$ cat src/rtl/fifo_pkg.sv
// rtl/fifo_pkg.sv - shared helpers for the fifo_flex block
// Purpose: elaboration-time helper functions used for parameter legality checks.
// Ports: none (package).
package fifo_pkg;

   // True when v is a positive power of two.
   function automatic bit is_pow2(input int v);
      return (v > 0) && ((v & (v - 1)) == 0);
   endfunction

endpackage

$ cat src/rtl/fifo_mem.sv
// rtl/fifo_mem.sv - simple dual-port storage array for fifo_flex
// Purpose: DATA_W x DEPTH RAM, one synchronous write port and one read port that is
//          registered (FWFT=0) or asynchronous (FWFT=1). Contents are never reset.
// Ports:
//   clk    in   rising-edge clock
//   rst    in   asynchronous active-low reset (registered read data only)
//   we     in   write enable
//   waddr  in   write address
//   wdata  in   write data
//   re     in   read enable (registered mode)
//   raddr  in   read address
//   rdata  out  read data
module fifo_mem #(
   parameter int DATA_W = 8,
   parameter int DEPTH  = 16,
   parameter int FWFT   = 0,
   localparam int AW    = $clog2(DEPTH)
) (
   input  logic              clk,
   input  logic              rst,
   input  logic              we,
   input  logic [AW-1:0]     waddr,
   input  logic [DATA_W-1:0] wdata,
   input  logic              re,
   input  logic [AW-1:0]     raddr,
   output logic [DATA_W-1:0] rdata
);

   logic [DATA_W-1:0] mem [DEPTH];

   always_ff @(posedge clk) begin
      if (we) begin
         mem[waddr] <= wdata;
      end
   end

   generate
      if (FWFT != 0) begin : g_async_rd
         // Head word is always presented; rd_ptr is a register so no path from rd.
         assign rdata = mem[raddr];
      end else begin : g_reg_rd
         // Read-before-write: a simultaneous write to the same slot (full FIFO with
         // wr&rd) returns the old word, which is the one being popped.
         always_ff @(posedge clk or negedge rst) begin
            if (!rst) begin
               rdata <= '0;
            end else if (re) begin
               rdata <= mem[raddr];
            end
         end
      end
   endgenerate

endmodule

$ cat src/rtl/fifo_flex.sv
// rtl/fifo_flex.sv - parametrised single-clock FIFO with flags, flush and error flags
// Purpose: pointers, fill count, registered status flags and sticky error flags around
//          a fifo_mem storage array; standard (registered) or FWFT read mode.
// Ports:
//   clk           in   rising-edge clock
//   rst           in   asynchronous active-low reset
//   clr           in   synchronous flush (empties FIFO, clears error flags)
//   wr / din      in   write request / write data
//   rd            in   read request (standard) or pop acknowledge (FWFT)
//   dout          out  read data
//   full, empty   out  count == DEPTH / count == 0
//   almost_full   out  count >= AF_LEVEL
//   almost_empty  out  count <= AE_LEVEL
//   count         out  entries stored
//   overflow      out  sticky: write rejected because full
//   underflow     out  sticky: read while empty
module fifo_flex
   import fifo_pkg::*;
#(
   parameter int DATA_W   = 8,
   parameter int DEPTH    = 16,
   parameter int AF_LEVEL = 14,
   parameter int AE_LEVEL = 2,
   parameter int FWFT     = 0,
   localparam int AW      = $clog2(DEPTH),
   localparam int PW      = AW + 1
) (
   input  logic              clk,
   input  logic              rst,
   input  logic              clr,
   input  logic              wr,
   input  logic [DATA_W-1:0] din,
   input  logic              rd,
   output logic [DATA_W-1:0] dout,
   output logic              full,
   output logic              empty,
   output logic              almost_full,
   output logic              almost_empty,
   output logic [PW-1:0]     count,
   output logic              overflow,
   output logic              underflow
);

   generate
      if (DATA_W < 1) begin : g_bad_width
         $error("fifo_flex: DATA_W must be >= 1");
      end
      if (DEPTH < 4 || !is_pow2(DEPTH)) begin : g_bad_depth
         $error("fifo_flex: DEPTH must be a power of 2 and >= 4");
      end
      if (AF_LEVEL < 1 || AF_LEVEL > DEPTH - 1) begin : g_bad_af
         $error("fifo_flex: AF_LEVEL must be within 1..DEPTH-1");
      end
      if (AE_LEVEL < 1 || AE_LEVEL > DEPTH - 1) begin : g_bad_ae
         $error("fifo_flex: AE_LEVEL must be within 1..DEPTH-1");
      end
   endgenerate

   localparam logic [PW-1:0] AF_C = PW'(AF_LEVEL);
   localparam logic [PW-1:0] AE_C = PW'(AE_LEVEL);

   logic [PW-1:0]     wr_ptr, rd_ptr;
   logic [PW-1:0]     wr_ptr_n, rd_ptr_n, cnt_n;
   logic              rd_ok, wr_ok;
   logic              full_n, empty_n;
   logic [DATA_W-1:0] mem_rdata;

   always_comb begin
      rd_ok    = rd && !empty;
      // A full FIFO still accepts a write when a read frees a slot in the same cycle.
      wr_ok    = wr && (!full || rd_ok);
      wr_ptr_n = wr_ptr + {{AW{1'b0}}, wr_ok};
      rd_ptr_n = rd_ptr + {{AW{1'b0}}, rd_ok};
      cnt_n    = count + {{AW{1'b0}}, wr_ok} - {{AW{1'b0}}, rd_ok};
      // Equal index with differing wrap bit means the writer lapped the reader.
      empty_n  = (wr_ptr_n == rd_ptr_n);
      full_n   = (wr_ptr_n[AW] != rd_ptr_n[AW]) &&
                 (wr_ptr_n[AW-1:0] == rd_ptr_n[AW-1:0]);
   end

   always_ff @(posedge clk or negedge rst) begin
      if (!rst) begin
         wr_ptr       <= '0;
         rd_ptr       <= '0;
         count        <= '0;
         full         <= 1'b0;
         empty        <= 1'b1;
         almost_full  <= 1'b0;
         almost_empty <= 1'b1;
         overflow     <= 1'b0;
         underflow    <= 1'b0;
      end else if (clr) begin
         wr_ptr       <= '0;
         rd_ptr       <= '0;
         count        <= '0;
         full         <= 1'b0;
         empty        <= 1'b1;
         almost_full  <= 1'b0;
         almost_empty <= 1'b1;
         overflow     <= 1'b0;
         underflow    <= 1'b0;
      end else begin
         wr_ptr       <= wr_ptr_n;
         rd_ptr       <= rd_ptr_n;
         count        <= cnt_n;
         full         <= full_n;
         empty        <= empty_n;
         almost_full  <= (cnt_n >= AF_C);
         almost_empty <= (cnt_n <= AE_C);
         if (wr && !wr_ok) begin
            overflow <= 1'b1;
         end
         if (rd && empty) begin
            underflow <= 1'b1;
         end
      end
   end

   fifo_mem #(
      .DATA_W (DATA_W),
      .DEPTH  (DEPTH),
      .FWFT   (FWFT)
   ) u_mem (
      .clk   (clk),
      .rst   (rst),
      .we    (wr_ok && !clr),
      .waddr (wr_ptr[AW-1:0]),
      .wdata (din),
      .re    (rd_ok && !clr),
      .raddr (rd_ptr[AW-1:0]),
      .rdata (mem_rdata)
   );

   // In FWFT mode the array output is meaningless while empty; present zero so the
   // reset value of dout holds and stale words never look valid.
   assign dout = (FWFT != 0 && empty) ? '0 : mem_rdata;

endmodule

$ cat config.mk
export PLATFORM = asap7
export DESIGN_NAME = fifo_flex
export DESIGN_NICKNAME = d
export VERILOG_FILES = /design/src/rtl/fifo_pkg.sv /design/src/rtl/fifo_mem.sv /design/src/rtl/fifo_flex.sv
export SDC_FILE = /design/constraint.sdc
export NUM_CORES = 1
export LEC_CHECK = 0
export BUFFER_PORTS_ARGS = -buffer_cell BUFx4_ASAP7_75t_R
export CORE_MARGIN = 0.75
export CORE_UTILIZATION = 60
export CORNER = BC
export CTS_CLUSTER_DIAMETER = 25
export DETAILED_ROUTE_END_ITERATION = 16
export PLACE_DENSITY = 0.77
export SLEW_MARGIN = 15
export SYNTH_ARGS = -nofsm -noshare
export SYNTH_HDL_FRONTEND = slang
export SYNTH_SLANG_ARGS = --single-unit
$ cat constraint.sdc
# times in ps, capacitances in fF
create_clock -name clk -period 510 [get_ports clk]
set_input_delay 102 -clock clk [delete_from_list [all_inputs] [get_ports clk]]
set_output_delay 102 -clock clk [all_outputs]
set_load 5 [all_outputs]
$ cat asap7_excerpts/config.mk
# Excerpt of asap7/config.mk
# A value set with ?= is a default, which the design's own settings replace.
export DONT_USE_CELLS          = *x1p*_ASAP7* *xp*_ASAP7*
export DONT_USE_CELLS          += SDF* ICG*
export PLACE_DENSITY ?= 0.60
export MIN_ROUTING_LAYER       ?= M2
export MIN_CLK_ROUTING_LAYER   ?= M4
export MAX_ROUTING_LAYER       ?= M7
$ cat asap7_excerpts/tech.lef
# Excerpt of asap7/lef/asap7_tech_1x_201209.lef
LAYER M2
  TYPE ROUTING ;
  DIRECTION HORIZONTAL ;
  WIDTH 0.018 ;
  PITCH 0.045 0.036 ;
END M2
LAYER M3
  TYPE ROUTING ;
  DIRECTION VERTICAL ;
  PITCH 0.036 ;
  WIDTH 0.018 ;
END M3
LAYER M4
  TYPE ROUTING ;
  DIRECTION HORIZONTAL ;
  PITCH 0.048 ;
  WIDTH 0.024 ;
END M4
LAYER M5
  TYPE ROUTING ;
  DIRECTION VERTICAL ;
  PITCH 0.048 ;
  WIDTH 0.024 ;
END M5
LAYER M6
  TYPE ROUTING ;
  DIRECTION HORIZONTAL ;
  PITCH 0.064 ;
  WIDTH 0.032 ;
END M6
LAYER M7
  TYPE ROUTING ;
  DIRECTION VERTICAL ;
  PITCH 0.064 ;
  WIDTH 0.032 ;
  TYPE ROUTING ;
  DIRECTION VERTICAL ;
END M7
# Excerpt of asap7/lef/asap7sc7p5t_28_R_1x_220121a.lef
SITE asap7sc7p5t
  CLASS CORE ;
  SIZE 0.054 BY 0.270 ;
END asap7sc7p5t
$ cat asap7_excerpts/setRC.tcl
# Excerpt of asap7/setRC.tcl
# kohm/um and fF/um, for estimates until the routed wires are extracted.
set_layer_rc -layer M2 -resistance 4.62311E-02 -capacitance 1.84542E-01
set_layer_rc -layer M3 -resistance 3.63251E-02 -capacitance 1.53955E-01
set_layer_rc -layer M4 -resistance 2.03083E-02 -capacitance 1.89434E-01
set_layer_rc -layer M5 -resistance 1.93005E-02 -capacitance 1.71593E-01
set_layer_rc -layer M6 -resistance 1.18619E-02 -capacitance 1.76146E-01
set_layer_rc -layer M7 -resistance 1.25311E-02 -capacitance 1.47030E-01
set_wire_rc -signal -resistance 3.23151E-02 -capacitance 1.73323E-01
set_wire_rc -clock -resistance 5.13971E-02 -capacitance 1.44549E-01
$ cat asap7_excerpts/cells.lib
/* Excerpt of the cell library that the flow read, with its values unchanged. It holds, for a
   selection of cell families, the type with the most instances after synthesis of the first run.
   Some cells of the worst setup path after synthesis of the first run are included. Delay tables
   are given for some arcs of that path, cut to the rows and columns near its slews and loads. Of an
   arc's conditions, only those that set its delay on the path are kept. Units and nominal
   conditions, the same in each file, are given once. Everything else is left out. */
/* asap7/lib/NLDM/asap7sc7p5t_AO_RVT_FF_nldm_211120.lib.gz */
library (asap7sc7p5t_AO_RVT_FF_nldm_211120) {
  delay_model : table_lookup;
  capacitive_load_unit (1,ff);
  leakage_power_unit : "1pW";
  time_unit : "1ps";
  voltage_unit : "1V";
  nom_temperature : 0;
  nom_voltage : 0.77;
  operating_conditions (PVT_0P77V_0C) {
    process : 1;
    temperature : 0;
    voltage : 0.77;
  }
  lu_table_template (delay_template_7x7_x1) {
    variable_1 : input_net_transition;
    variable_2 : total_output_net_capacitance;
  }
  cell (AO21x1_ASAP7_75t_R) {
    area : 0.08748;
    pin (Y) {
      direction : output;
      function : "(A1 * A2) + (B)";
      max_capacitance : 46.08;
      timing () {
        related_pin : "A2";
        timing_sense : positive_unate;
        timing_type : combinational;
        cell_rise (delay_template_7x7_x1) {
          index_1 ("5, 10");
          index_2 ("0.72, 1.44");
          values ( \
            "12.3905, 14.6609", \
            "13.773, 16.0403" \
          );
        }
      }
    }
    pin (A1) {
      direction : input;
      capacitance : 0.620008;
    }
    pin (A2) {
      direction : input;
      capacitance : 0.634173;
    }
    pin (B) {
      direction : input;
      capacitance : 0.634463;
    }
  }
}
/* asap7/lib/NLDM/asap7sc7p5t_INVBUF_RVT_FF_nldm_220122.lib.gz */
library (asap7sc7p5t_INVBUF_RVT_FF_nldm_211120) {
  lu_table_template (delay_template_7x7_x1) {
    variable_1 : input_net_transition;
    variable_2 : total_output_net_capacitance;
  }
  cell (INVx1_ASAP7_75t_R) {
    area : 0.04374;
    pin (Y) {
      direction : output;
      function : "!A";
      max_capacitance : 46.08;
      timing () {
        related_pin : "A";
        timing_sense : negative_unate;
        timing_type : combinational;
        cell_rise (delay_template_7x7_x1) {
          index_1 ("10, 20, 40");
          index_2 ("0.72, 1.44");
          values ( \
            "6.61307, 8.77241", \
            "8.68634, 11.5546", \
            "11.5826, 15.3862" \
          );
        }
      }
    }
    pin (A) {
      direction : input;
      capacitance : 0.683716;
    }
  }
}
/* asap7/lib/NLDM/asap7sc7p5t_OA_RVT_FF_nldm_211120.lib.gz */
library (asap7sc7p5t_OA_RVT_FF_nldm_211120) {
  lu_table_template (delay_template_7x7_x1) {
    variable_1 : input_net_transition;
    variable_2 : total_output_net_capacitance;
  }
  cell (OA211x2_ASAP7_75t_R) {
    area : 0.11664;
    pin (Y) {
      direction : output;
      function : "(A1 * B * C) + (A2 * B * C)";
      max_capacitance : 92.16;
      timing () {
        related_pin : "C";
        timing_sense : positive_unate;
        timing_type : combinational;
        when : "(A1 * !A2 * B)";
        cell_rise (delay_template_7x7_x1) {
          index_1 ("5, 10");
          index_2 ("1.44, 2.88");
          values ( \
            "20.1835, 23.0649", \
            "20.9652, 23.8461" \
          );
        }
      }
    }
    pin (A1) {
      direction : input;
      capacitance : 0.541166;
    }
    pin (A2) {
      direction : input;
      capacitance : 0.570419;
    }
    pin (B) {
      direction : input;
      capacitance : 0.437017;
    }
    pin (C) {
      direction : input;
      capacitance : 0.447261;
    }
  }
}
/* asap7/lib/NLDM/asap7sc7p5t_SIMPLE_RVT_FF_nldm_211120.lib.gz */
library (asap7sc7p5t_SIMPLE_RVT_FF_nldm_250407) {
  lu_table_template (delay_template_7x7) {
    variable_1 : input_net_transition;
    variable_2 : total_output_net_capacitance;
  }
  cell (NAND2x1_ASAP7_75t_R) {
    area : 0.08748;
    cell_leakage_power : 73.0228;
    leakage_power () {
      value : 73.0228;
    }
    pin (Y) {
      direction : output;
      function : "(!A) + (!B)";
      max_capacitance : 46.08;
    }
    pin (A) {
      direction : input;
      capacitance : 1.07898;
    }
    pin (B) {
      direction : input;
      capacitance : 1.08055;
    }
  }
  cell (NOR2x1_ASAP7_75t_R) {
    area : 0.08748;
    cell_leakage_power : 45.8729;
    leakage_power () {
      value : 45.8729;
    }
    pin (Y) {
      direction : output;
      function : "(!A * !B)";
      max_capacitance : 46.08;
      timing () {
        related_pin : "A";
        timing_sense : negative_unate;
        timing_type : combinational;
        cell_fall (delay_template_7x7) {
          index_1 ("10, 20");
          index_2 ("0.72, 1.44");
          values ( \
            "8.47459, 10.2766", \
            "10.7685, 13.0528" \
          );
        }
      }
    }
    pin (A) {
      direction : input;
      capacitance : 1.08944;
    }
    pin (B) {
      direction : input;
      capacitance : 1.10419;
    }
  }
  cell (XNOR2x2_ASAP7_75t_R) {
    area : 0.16038;
    pin (Y) {
      direction : output;
      function : "(A * B) + (!A * !B)";
      max_capacitance : 92.16;
      timing () {
        related_pin : "B";
        timing_sense : non_unate;
        timing_type : combinational;
        cell_rise (delay_template_7x7) {
          index_1 ("5, 10, 20");
          index_2 ("1.44, 2.88");
          values ( \
            "20.2804, 22.5535", \
            "21.748, 24.0141", \
            "24.3823, 26.647" \
          );
        }
      }
    }
    pin (A) {
      direction : input;
      capacitance : 1.08224;
    }
    pin (B) {
      direction : input;
      capacitance : 1.01434;
    }
  }
}
/* asap7/lib/NLDM/asap7sc7p5t_SEQ_RVT_FF_nldm_220123.lib */
library (asap7sc7p5t_SEQ_RVT_FF_nldm_220123) {
  cell (DFFHQNx1_ASAP7_75t_R) {
    area : 0.2916;
    leakage_power () {
      value : 150.698;
    }
    pin (QN) {
      direction : output;
      function : "IQN";
      max_capacitance : 46.08;
    }
    pin (CLK) {
      direction : input;
      capacitance : 0.52201;
    }
    pin (D) {
      direction : input;
      capacitance : 0.62135;
    }
    ff (IQN,IQNN) {
      clocked_on : "CLK";
      next_state : "!D";
    }
  }
}
# After elaboration in Yosys (flattened, before gate mapping)
# Memories as Yosys holds them, arrays and structs flattened. A register that Yosys moved wholly into a read port is not among the register bits.
# Index checks and enable logic that the tools add are counted.
# totals
ramBits	128
word_cells	47
memories	1
in_bits	13
reg_bits	21
output_inout_bits	19
# classes
muxes	13
add_sub_neg	4
magnitude_cmp	2
n_eq_ne	3
n_reduce_logical	15
# mem_list
memory	depth	word_bits	read_ports	rd_clocked_by_memory_dff	wr	line_no	rtl
u_mem.mem	16	8	1	1	1	fifo_mem.sv:29	logic [DATA_W-1:0] mem [DEPTH];
# ops
op	count
$add 5x1->5	3
$mux 5	3
$mux 1	10
$logic_and 1x1->1	7
$eq 5x5->1	1
$ge 5x4->1 const B	1
$le 5x2->1 const B	1
$logic_not 1->1	5
$sub 5x1->5	1
$eq 4x4->1	1
$reduce_bool 2->1	2
$logic_or 1x1->1	1
$ne 1x1->1	1

# Logic depth before layout (Yosys ltp)
# Gate-level depths: netlist of the first run.
# logic_depth
depth_word	8
ltp_mapped	11
ltp_nobuf	11

# Modules after synthesis
# A second synthesis of the first run with hierarchy kept.
# unflattened
hier_cells	829
hier_area_um2	109.073
# modules_own_cells
module	n_inst	area_each_um2	cells_per_inst	seq_area_each_um2
fifo_mem	1	91.023	704	40.357
fifo_flex	1	18.050	125	7.961

# Least setup slack after synthesis of the first run
# Ideal clock, no wire load.
# synth_path
kind	input to register
start	input rd
end	register almost_empty
n_path_buf	0
required_time_ps	495.2
cell_stages	11
path_slack_ps	200.0
t_arrival_ps	295.2
setup_ps	14.8
path_cell_list	NAND2x1 > NOR2x2 > NOR2x1 > OR2x2 > FAx1 > INVx1 > AND4x1 > NOR2x1 > XNOR2x2 > AO21x1 > OA211x2
# synth_between
elab_chain_len	7
# synth_rtl
item	line_no	rtl
from (decl)	fifo_flex.sv:33	input logic rd,
$logic_and 1x1->1 (*)	fifo_flex.sv:69	rd_ok = rd && !empty;
$logic_or 1x1->1	fifo_flex.sv:71	wr_ok = wr && (!full || rd_ok);
$logic_and 1x1->1	fifo_flex.sv:71	
$add 5x1->5	fifo_flex.sv:74	cnt_n = count + {{AW{1'b0}}, wr_ok} - {{AW{1'b0}}, rd_ok};
$sub 5x1->5 (*)	fifo_flex.sv:74	
$le 5x2->1 (*)	fifo_flex.sv:109	almost_empty <= (cnt_n <= AE_C);
$mux 1 (*)	fifo_flex.sv:92	end else if (clr) begin
to (signal assigned)	fifo_flex.sv:109	
to (decl)	fifo_flex.sv:38	output logic almost_empty,
# Every way passes the cells marked *; elsewhere a longest branch is shown, timed or not.
# A chain may end at the register's enable or synchronous reset.

# Use of the excerpt's cells after synthesis of the first run
# synth_cell_usage
lib_cell	count	total_area_um2
DFFHQNx1	128	37.325
NOR2x1	112	9.798
NAND2x1	108	9.448
AO21x1	98	8.573
INVx1	97	4.243
OA211x2	65	7.582
XNOR2x2	19	3.047
other types (28)	231	31.055
all cells	858	111.070

# Cell delays on the worst setup path before layout of the first run
# Ideal clock, no wire load.
# synth_launch
kind	input to register
input_arrival_ps	102.0
# synth_path_arcs
lib_cell	pins	edges	input_slew_ps	load_fF	arc_delay_ps	t_out_ps
NAND2x1	A to Y	fall to rise	0.0	7.51	24.2	126.2
NOR2x2	B to Y	rise to fall	49.6	4.86	19.7	145.9
NOR2x1	A to Y	fall to rise	23.4	2.66	16.1	162.1
OR2x2	B to Y	rise to rise	20.7	1.65	18.3	180.3
FAx1	CI to CON	rise to fall	9.0	2.42	19.3	199.6
INVx1	A to Y	fall to rise	37.7	0.66	10.9	210.5
AND4x1	A to Y	rise to rise	13.0	1.05	22.3	232.8
NOR2x1	A to Y	rise to fall	12.8	0.92	9.7	242.5
XNOR2x2	B to Y	fall to rise	10.4	1.21	21.5	264.0
AO21x1	A2 to Y	rise to rise	8.4	0.45	12.5	276.4
OA211x2	C to Y	rise to rise	6.3	0.62	18.8	295.2
# synth_path_end
t_arrival_ps	295.2
required_time_ps	495.2
path_slack_ps	200.0

==> flow_metrics.py, run 1 <==
metrics = {
    "clocking": {
        "holdBufCountCts": 0,
        "htreeDepth": 4,
        "clk_latency_ps": 62,
        "cts_made_buffers": 17,
        "cts_tree": "done",
        "cts-resized-gates": 0,
        "cts.sinks": 157,
        "clockRootBuffer": "BUFx4",
        "path_clk_slew_ps": 12,
        "clockBufferDepth": 2,
        "postCtsSetupBuffers": 0,
    },
    "worst_setup_path": {
        "cp_top_family": "compound AO/OA/AOI/OAI gates",
        "required_ps": 566,
        "arrival_ps": 379,
        "path_cells": "BUFx6f -> OA211x2 -> OA33x2 -> AND3x1 -> OA21x2",
        "end_kind": "register",
        "crit_path_max_incr_delay_ps": 72,
        "cp_num_buf_inv": 1,
        "crit_type": "register to register",
        "startpoint_type": "register",
        "cp_max_fo": 133,
        "cp_slowest_cell": "OA211x2",
    },
    "synth": {
        "synth.avg_cell_area_um2": 0.1295,
        "seq_area_frac_synth_pct": 43.50,
        "ys_warn_count": 1,
        "synthFlopType": "DFFHQNx1",
        "syn-instance-count": 858,
        "synthesis.area_um2": 111.1,
        "synth-async-reset-ratio_pct": 18.47,
        "ys_ff_latch": 157,
        "ys_types": 35,
    },
    "detailed_routing": {
        "post_drt_wl_per_cell_um": 2.054,
        "drcViolationCount": 0,
        "drtAntennaViolNets": 0,
        "drtPass1Iterations": 4,
        "drt_iter0_drc": 187,
        "wirelength_mm": 2.013,
        "vias": 7223,
        "routed_via_density": 7.370,
    },
    "status": {
        "status": "complete, but fails checks",
        "violations": "slew limit",
    },
    "timing": {
        "drv_slew": 42,
        "final-setup-viol-count": 0,
        "finalCriticalPeriod_ps": 323.3,
        "hold_viol": 0,
        "finalCritPeriodShare_pct": 63.40,
        "holdWs_ps": 45.52,
        "timing_worst_slew_pin_value_ps": 347.7,
        "clock_skew_ps": 3.607,
        "max_slew_margin_pct": -8.647,
        "rsz0062_at_grt": "false",
        "fmax_mhz": 3093,
        "finalSetupTns_ps": 0,
    },
    "power": {
        "leakagePower_nw": 74.59,
        "ir_worst_vdd_mv": 3.626,
        "power_density_nw_per_um2": 11860,
    },
    "floorplanning": {
        "dieArea_um2": 228.2,
        "num_rows": 50,
        "initial_utilization_pct": 60.70,
        "die_w_um": 15.11,
        "fp.coreArea_um2": 183.0,
        "die_h_um": 15.11,
        "boundaryPins": 32,
    },
    "global_route": {
        "grt_pass1_wl_mm": 3.238,
        "gr-total-overflow": 0,
        "grt_pass1_vias": 6612,
        "grt_max_degree": 134,
        "grtUsageTotal_pct": 11.11,
    },
    "place": {
        "dpl.hpwl_mm": 1.277,
        "place_area_um2": 112.2,
        "port_buffers": 31,
        "routabilityCongestion": 0.5633,
    },
    "finish": {
        "design_area_um2": 118.0,
        "drive_gt1_share_pct": 25.23,
        "final_nets": 881,
        "diodes": 0,
        "syn_to_final_growth_pct": 6.275,
    },
    "flow_run": {
        "drv_cap": 0,
    },
    "hold_path": {
        "hold_path.class": "register to register",
    },
}
-- sequential cells by signal (all words and copies together), names as in the netlist --
signal,count
rd_ptr,5
overflow,1
almost_empty,1
almost_full,1
wr_ptr,5
u_mem.rdata,8
u_mem.mem,128
full,1
underflow,1
count,5
empty,1
-- cell usage after synthesis, drive strengths merged (4+ instances only) --
cell type	number	share of area [%]
AND2	9	0.76
AND3	26	2.2
AND4	7	0.66
AO21	102	8.1
BUF	71	5.8
DFFASRHQN	29	9.9
DFFHQN	128	34
INV	97	3.8
NAND2	108	8.5
NOR2	113	9.0
OA21	41	3.8
OA211	65	6.8
OA33	8	1.1
OR2	4	0.32
OR3	10	0.79
OR4	10	0.92
OR5	4	0.42
XNOR2	20	2.9
-- metrics by stage --
stage / cells / utilization, % / setup slack [ps] / total power [W]
2_1_floorplan: 886 / - / 200.0 / 0.0008696
3_3_place_gp: 948 / 61.31 / 174.2 / 0.0009222
3_5_place_dp: 948 / 61.31 / 168.5 / 0.0009281
4_1_cts: 980 / 64.51 / 228.3 / 0.001401
5_1_grt: 980 / 64.51 / 216.9 / 0.001432
6_report: 980 / 64.51 / 186.7 / 0.001400
-- report_power, final --
part           internal [W]  switching (W)  total (W)
logic              0.000172       0.000152   0.000324
registers          0.000543      0.0000490   0.000592
clock network      0.000301       0.000182   0.000483
-- cells by family after synthesis --
kind of cell | synth area share [%]
compound gates | 19.73
other cells | 0.03938
xor+xnor | 3.045
flops | 43.50
fa+ha+maj | 0.1838
buf+inv | 9.596
simple gates | 23.90
-- area by class of cell --
type | count | area (µm²)
clock buffer | 26 | 5.409
tap | 100 | 2.916
sequential | 157 | 48.32
clock inverter | 6 | 0.4374
inverter | 97 | 4.243
timing repair buffer | 33 | 3.397
tie | 29 | 1.268
fill | 930 | 64.94
multi-input combinational | 532 | 52.05
-- cells in the final DEF, fill, tap and decap left out --
cell type,Yosys,routed
OR3x1,10,10
FAx1,1,1
OR5x1,4,4
TIEHIx1,1,29
AND4x2,1,1
OA211x2,65,65
OR4x1,10,10
BUFx4,1,32
XOR2x2,1,1
AND5x1,1,1
BUFx12,0,3
AO21x2,4,4
NAND3x1,2,2
BUFx4f,3,4
AND3x2,3,3
BUFx10,0,16
INVx1,97,97
OA33x2,8,8
BUFx6f,7,1
DFFASRHQNx1,29,29
AND2x4,1,1
AND3x1,22,22
OA21x2,41,41
DFFHQNx1,128,128
AND3x4,1,1
XNOR2x2,19,19
NOR2x1,112,112
AO21x1,98,98
NAND2x1,108,108
XNOR2x1,1,1
BUFx24,0,2
BUFx3,26,1
NOR2x2,1,1
INVx3,0,6
AND2x2,8,8
AND4x1,6,6
OR2x2,4,4
-- path summary, 6_finish.rpt --
path | start | end | slack, ps | depth (start not counted)
worst max-delay path | rd_ptr[0]$_DFF_PN0_ | u_mem.rdata[1]$_DFFE_PN0P_ | 187 | 5
worst min-delay path | u_mem.mem[13][5]$_DFFE_PP_ | u_mem.mem[13][5]$_DFFE_PP_ | 46 | 2
worst max register to register | rd_ptr[0]$_DFF_PN0_ | u_mem.rdata[1]$_DFFE_PN0P_ | 187 | 5
worst min register to register | u_mem.mem[13][5]$_DFFE_PP_ | u_mem.mem[13][5]$_DFFE_PP_ | 46 | 2
max in group asynchronous | rst | almost_empty$_DFF_PN1_ | 423 | 1
min in group asynchronous | rst | u_mem.rdata[1]$_DFFE_PN0P_ | 47 | 1
-- routing by layer --
| layer | vias up | global-route usage (%) | wire length (µm) |
|---|---|---|---|
| M4 | 46 | 2.470 | 194 |
| M3 | 401 | 22.57 | 1001 |
| M7 | - | 0 | 0 |
| M1 | 2794 | - | - |
| M5 | 0 | 3.064 | 43 |
| M2 | 3982 | 26.06 | 774 |
| M6 | 0 | 0 | 0 |
-- worst reg2reg max path: stages, from the launching register on --
cell and delay [ps]:
DFFASRHQNx1 43, BUFx6f 39, OA211x2 177, OA33x2 29, AND3x1 13, OA21x2 16
Note: power is estimated with default switching activity, not from simulation.
==> run 2: changes to the inputs <==
==> constraint.sdc (replaced) <==
# times in ps, capacitances in fF
create_clock -name clk -period 327 [get_ports clk]
set_input_delay 65.4 -clock clk [delete_from_list [all_inputs] [get_ports clk]]
set_output_delay 65.4 -clock clk [all_outputs]
set_load 5 [all_outputs]
==> flow_metrics.py, run 2 (synthesized netlist as in run 1, its figures left out) <==
metrics = {
    "floorplanning": {
        "num_rows": 50,
        "die_h_um": 15.11,
        "boundaryPins": 32,
        "dieArea_um2": 228.2,
        "die_w_um": 15.11,
        "initial_utilization_pct": 60.70,
        "fp.coreArea_um2": 183.0,
    },
    "finish": {
        "syn_to_final_growth_pct": 7.102,
        "largestRegisters": "u_mem.mem x128, u_mem.rdata x8",
        "largest_register_ffs": 128,
        "top_register": "u_mem.mem",
        "final_cell_mix": "128 x DFFHQNx1, 112 x NOR2x1, 108 x NAND2x1, 98 x AO21x1, 97 x INVx1",
        "final_nets": 889,
        "finalNonFillerCells": 988,
        "mostFrequentLayoutCell": "DFFHQNx1",
        "drive_gt1_share_pct": 25.90,
        "diodes": 0,
        "fin_util_pct": 65.01,
    },
    "detailed_routing": {
        "wl_m4_um": 206,
        "vias": 7151,
        "drcViolationCount": 0,
        "drtPass1Iterations": 4,
        "drtAntennaViolNets": 0,
        "post_drt_wl_per_cell_um": 2.044,
        "wirelength_mm": 2.019,
        "m2_length_um": 768,
        "routed_via_density": 7.238,
        "drt_iter0_drc": 152,
        "routed-wl-m3_um": 997,
    },
    "timing": {
        "finalCritPeriodShare_pct": 84.23,
        "rsz0062_at_grt": "false",
        "finalCriticalPeriod_ps": 275.4,
        "finalWorstSetupSlack_ps": 51.56,
        "drv_slew": 0,
        "fmax_mhz": 3631,
        "clock_skew_ps": 8.938,
        "final-setup-viol-count": 0,
        "max_slew_margin_pct": 53.59,
        "hold_viol": 0,
        "finalSetupTns_ps": 0,
        "timing_worst_slew_pin_value_ps": 148.5,
    },
    "worst_setup_path": {
        "crit_start": "empty$_DFF_PN1_",
        "endpoint": "almost_empty$_DFF_PN1_",
        "crit_path_max_incr_delay_ps": 47,
        "path_cells": "NAND2x1 -> NOR2x2 -> NOR2x1 -> OR2x2 -> FAx1 -> INVx1 -> AND4x1 -> NOR2x1 -> XNOR2x2 -> AO21x1 -> OA211x2",
        "arrival_ps": 323,
        "r2r-start": "empty$_DFF_PN1_",
        "r2r-end": "almost_empty$_DFF_PN1_",
        "end_kind": "register",
        "crit_cells": 11,
        "crit_type": "register to register",
        "cp_max_fo": 9,
        "startpoint_type": "register",
        "required_ps": 374,
        "r2r_setup_slack_ps": 52,
        "path_common_cell": "NOR2x1",
        "cp_top_family": "simple AND/OR/NAND/NOR gates",
        "cp_slowest_cell": "DFFASRHQNx1",
        "reg2regPathDepth": 11,
        "cp_num_buf_inv": 1,
    },
    "flow_run": {
        "drv_cap": 0,
    },
    "place": {
        "dpl.hpwl_mm": 1.317,
        "routabilityCongestion": 0.5776,
        "place_inst": 956,
        "pre_cts_slack_ps": 20.72,
        "port_buffers": 31,
    },
    "global_route": {
        "gr-total-overflow": 0,
        "grt_pass1_wl_mm": 3.226,
        "grtUsageTotal_pct": 11.17,
        "grt_max_degree": 45,
        "grt_pass1_vias": 6520,
    },
    "clocking": {
        "cts_made_buffers": 17,
        "path_clk_slew_ps": 12,
        "cts.sinks": 157,
        "postCtsSetupBuffers": 0,
        "htreeDepth": 4,
        "holdBufCountCts": 0,
        "cts_tree": "done",
        "cts-resized-gates": 0,
        "clk_latency_ps": 67,
        "clockRootBuffer": "BUFx4",
        "clockBufferDepth": 2,
    },
    "power": {
        "p_seq_share_pct": 42.1,
        "leakagePower_nw": 75.73,
        "clockPowerShare_pct": 35.1,
        "p_sw_w": 0.0005991,
        "ir_worst_vdd_mv": 6.141,
        "p_comb_share_pct": 22.8,
        "p_sw_share_pct": 27.20,
        "internal-power_w": 0.001603,
        "power_density_nw_per_um2": 18510,
        "total_power_w": 0.002202,
    },
    "status": {
        "status": "finished, final reports clean",
    },
    "hold_path": {
        "hold_path.class": "input port to async pin",
    },
}
==> run 2: changes by cell type in the layout (fill, tap and decap cells not counted) <==
cell | before | now
BUFx24 | 2 | 3
BUFx12 | 3 | 2
BUFx4f | 4 | 3
BUFx6f | 1 | 2
BUFx2 | 0 | 1
BUFx3 | 1 | 8
==> run 2: per-layer routing <==
| layer | GRT usage [%] | vias to the layer above | share of wire (%) |
|---|---|---|---|
| M1 | - | 2810 | - |
| M2 | 26.25 | 3860 | 38 |
| M3 | 22.19 | 433 | 49 |
| M7 | 0 | - | 0 |
| M4 | 3.079 | 48 | 10 |
| M5 | 3.064 | 0 | 2.3 |
| M6 | 0 | 0 | 0 |
==> run 2: area by class of cell <==
class,instances,area (µm²)
tie cells,29,1.268
clock inverters,6,0.4374
repair buffers,41,4.155
clock buffers,26,5.570
inverters,97,4.243
flip-flops and latches,157,48.32
well taps,100,2.916
multi-input cells,532,52.05
fillers,907,64.02
==> run 2: worst min-delay path by stage <==
stage	start	end	slack [ps]	cells past startpoint
6_report	rst	u_mem.rdata[6]$_DFFE_PN0P_	12	1
5_1_grt	rst	u_mem.rdata[1]$_DFFE_PN0P_	8	1
4_1_cts	rst	u_mem.rdata[6]$_DFFE_PN0P_	11	1
3_5_place_dp	u_mem.mem[15][3]$_DFFE_PP_	u_mem.mem[15][3]$_DFFE_PP_	45	2
3_3_place_gp	u_mem.mem[15][6]$_DFFE_PP_	u_mem.mem[15][6]$_DFFE_PP_	45	2
2_1_floorplan	rst	almost_empty$_DFF_PN1_	40	0
==> run 2: power by group through the flow <==
stage                     clock (W)  combinational, W  sequential, W
after floorplan                   0          0.000420       0.000937
after global placement            0          0.000495       0.000947
after detailed placement          0          0.000501       0.000949
after CTS                  0.000774          0.000504       0.000928
after global routing       0.000797          0.000524       0.000933
final                      0.000772          0.000503       0.000928
==> run 2: stage by stage <==
step | area, µm² | hold WS (ps)
6_report | 119.0 | 11.91
2_1_floorplan | 112.3 | 39.61
5_1_grt | 119.0 | 8.267
3_5_place_dp | 113.0 | 44.85
4_1_cts | 119.0 | 10.76
3_3_place_gp | 113.0 | 44.83
==> run 3: changes to the inputs <==
--- a/config.mk
+++ b/config.mk
@@ -7,11 +7,11 @@
 export LEC_CHECK = 0
 export BUFFER_PORTS_ARGS = -buffer_cell BUFx4_ASAP7_75t_R
 export CORE_MARGIN = 0.75
-export CORE_UTILIZATION = 60
+export CORE_UTILIZATION = 56
 export CORNER = BC
 export CTS_CLUSTER_DIAMETER = 25
 export DETAILED_ROUTE_END_ITERATION = 16
-export PLACE_DENSITY = 0.77
+export PLACE_DENSITY = 0.75
 export SLEW_MARGIN = 15
 export SYNTH_ARGS = -nofsm -noshare
 export SYNTH_HDL_FRONTEND = slang
==> constraint.sdc (replaced) <==
# times in ps, capacitances in fF
create_clock -name clk -period 250 [get_ports clk]
set_input_delay 50 -clock clk [delete_from_list [all_inputs] [get_ports clk]]
set_output_delay 50 -clock clk [all_outputs]
set_load 5 [all_outputs]
==> flow_metrics.py, run 3 (synthesized netlist as in run 1, its figures left out) <==
metrics = {
    "global_route": {
        "use_m2_pct": 25.24,
        "grt_max_degree": 36,
        "grt_pass1_vias": 6700,
        "m3_usage_pct": 21.31,
        "grt_pass1_wl_mm": 3.298,
        "use_m4_pct": 2.343,
        "grtUsageTotal_pct": 10.51,
        "gr-total-overflow": 0,
        "top_usage_layer": "M2",
    },
    "hold_path": {
        "whs_path_depth": 2,
        "hold_path.class": "input port to register",
    },
    "worst_setup_path": {
        "reg2regPathDepth": 11,
        "end_kind": "register",
        "path_cells": "NAND2x2 -> AND3x1 -> NOR2x1 -> OR2x2 -> FAx1 -> INVx1 -> AND4x1 -> NOR2x1 -> XNOR2x2 -> AO21x1 -> OA211x2",
        "path_common_cell": "NOR2x1",
        "cp_slowest_cell": "DFFASRHQNx1",
        "cp_max_fo": 4,
        "startpoint_type": "register",
        "arrival_ps": 304,
        "crit_type": "register to register",
        "crit_path_max_incr_delay_ps": 52,
        "crit_cells": 11,
        "cp_top_family": "simple AND/OR/NAND/NOR gates",
        "required_ps": 306,
        "cp_num_buf_inv": 1,
    },
    "timing": {
        "drv_slew": 0,
        "clock_skew_ps": 3.973,
        "fmax_mhz": 4035,
        "hold_viol": 0,
        "max_slew_margin_pct": 80.56,
        "finalCriticalPeriod_ps": 247.9,
        "rsz0062_at_grt": "true",
        "finalSetupTns_ps": 0,
        "finalWorstSetupSlack_ps": 2.141,
        "timing_worst_slew_pin_value_ps": 62.21,
        "finalCritPeriodShare_pct": 99.14,
        "final-setup-viol-count": 0,
    },
    "place": {
        "dpl.hpwl_mm": 1.403,
        "place_area_um2": 115.6,
        "pre_cts_slack_ps": -8.148,
        "routabilityCongestion": 0.5743,
        "port_buffers": 31,
    },
    "finish": {
        "top_register": "u_mem.mem",
        "final_cell_mix": "128 x DFFHQNx1, 112 x NOR2x1, 107 x NAND2x1, 98 x AO21x1, 97 x INVx1",
        "mostFrequentLayoutCell": "DFFHQNx1",
        "syn_to_final_growth_pct": 9.373,
        "final_nets": 918,
        "diodes": 0,
        "design_area_um2": 121.5,
        "largestRegisters": "u_mem.mem x128, u_mem.rdata x8",
        "drive_gt1_share_pct": 28.35,
        "largest_register_ffs": 128,
    },
    "power": {
        "power_density_nw_per_um2": 23470,
        "ir_worst_vdd_mv": 7.456,
        "leakagePower_nw": 79.07,
    },
    "detailed_routing": {
        "vias": 7255,
        "drt_iter0_drc": 226,
        "routed_via_density": 7.120,
        "post_drt_wl_per_cell_um": 1.985,
        "drcViolationCount": 0,
        "drtPass1Iterations": 4,
        "wirelength_mm": 2.023,
        "drtAntennaViolNets": 0,
    },
    "floorplanning": {
        "num_rows": 51,
        "fp.coreArea_um2": 193.3,
        "dieArea_um2": 242.8,
        "initial_utilization_pct": 57.45,
        "die_w_um": 15.58,
        "die_h_um": 15.58,
        "boundaryPins": 32,
    },
    "clocking": {
        "clockBufferDepth": 2,
        "cts_made_buffers": 17,
        "clk_latency_ps": 64,
        "clockRootBuffer": "BUFx4",
        "cts.sinks": 157,
        "cts_tree": "done",
        "path_clk_slew_ps": 13,
        "htreeDepth": 4,
    },
    "flow_run": {
        "drv_cap": 0,
    },
    "status": {
        "status": "finished, final reports clean",
    },
}
-- run 3: cell types whose count changed in the layout (fill, tap and decap cells not counted) --
cell,before,now
INVx5,0,3
BUFx24,3,2
BUFx3,8,32
BUFx12,2,1
NAND2x2,0,1
INVx6,0,2
NAND2x1,108,107
BUFx6f,2,6
INVx3,6,4
-- run 3: per-layer routing --
layer / up-vias / routed length (µm)
M2: 3969 / 786
M1: 2867 / -
M5: 0 / 34
M7: - / 0
M6: 0 / 0
M4: 35 / 196
M3: 384 / 1006
-- run 3: report_power, final --
part	switching (W)	internal (W)
combinational	0.000317	0.000370
sequential	0.0000979	0.00111
clock	0.000394	0.000563
-- run 3: repair_timing --
| action | 4_1_cts | 5_1_grt |
|---|---|---|
| endpoints found under the hold margin | 22 | 0 |
| endpoints found under the setup margin | 0 | 2 |
| hold buffers | 1 | 0 |
| resized for setup | 0 | 0 |
| setup buffers | 0 | 2 |
-- run 3: path summary, 6_finish.rpt --
| path | from | to | slack [ps] |
|---|---|---|---|
| setup / recovery | empty$_DFF_PN1_ | almost_empty$_DFF_PN1_ | 2 |
| hold / removal | clr | wr_ptr[3]$_DFF_PN0_ | 7 |
| setup reg to reg | empty$_DFF_PN1_ | almost_empty$_DFF_PN1_ | 2 |
| hold reg to reg | u_mem.mem[13][3]$_DFFE_PP_ | u_mem.mem[13][3]$_DFFE_PP_ | 45 |
| max in group asynchronous | rst | almost_empty$_DFF_PN1_ | 204 |
| min in group asynchronous | rst | u_mem.rdata[1]$_DFFE_PN0P_ | 8 |
-- run 3: cell type report --
class,instances,area [µm²]
Tie cell,29,1.268
Clock buffer,23,4.826
Timing Repair Buffer,70,6.911
Tap cell,102,2.974
Inverter,97,4.243
Sequential cell,157,48.32
Clock inverter,9,0.8311
Multi-Input combinational cell,532,52.11
Fill cell,976,71.85
-- run 3: metrics by stage --
stage | util [%] | hold slack (ps) | total power, W | cells
after floorplan | - | 24.21 | 0.001775 | 886
after global placement | 59.78 | 44.72 | 0.001909 | 984
after detailed placement | 59.78 | 44.84 | 0.001918 | 984
after CTS | 62.75 | 6.097 | 0.002855 | 1017
after global routing | 62.84 | 4.570 | 0.002921 | 1019
final | 62.84 | 7.116 | 0.002851 | 1019
-- run 3: worst reg2reg max path: stages, from the launching register on --
cell         delay, ps
DFFASRHQNx1         52
NAND2x2             18
AND3x1              21
NOR2x1               9
OR2x2               19
FAx1                23
INVx1                9
AND4x1              14
NOR2x1               9
XNOR2x2             26
AO21x1              14
OA211x2             27
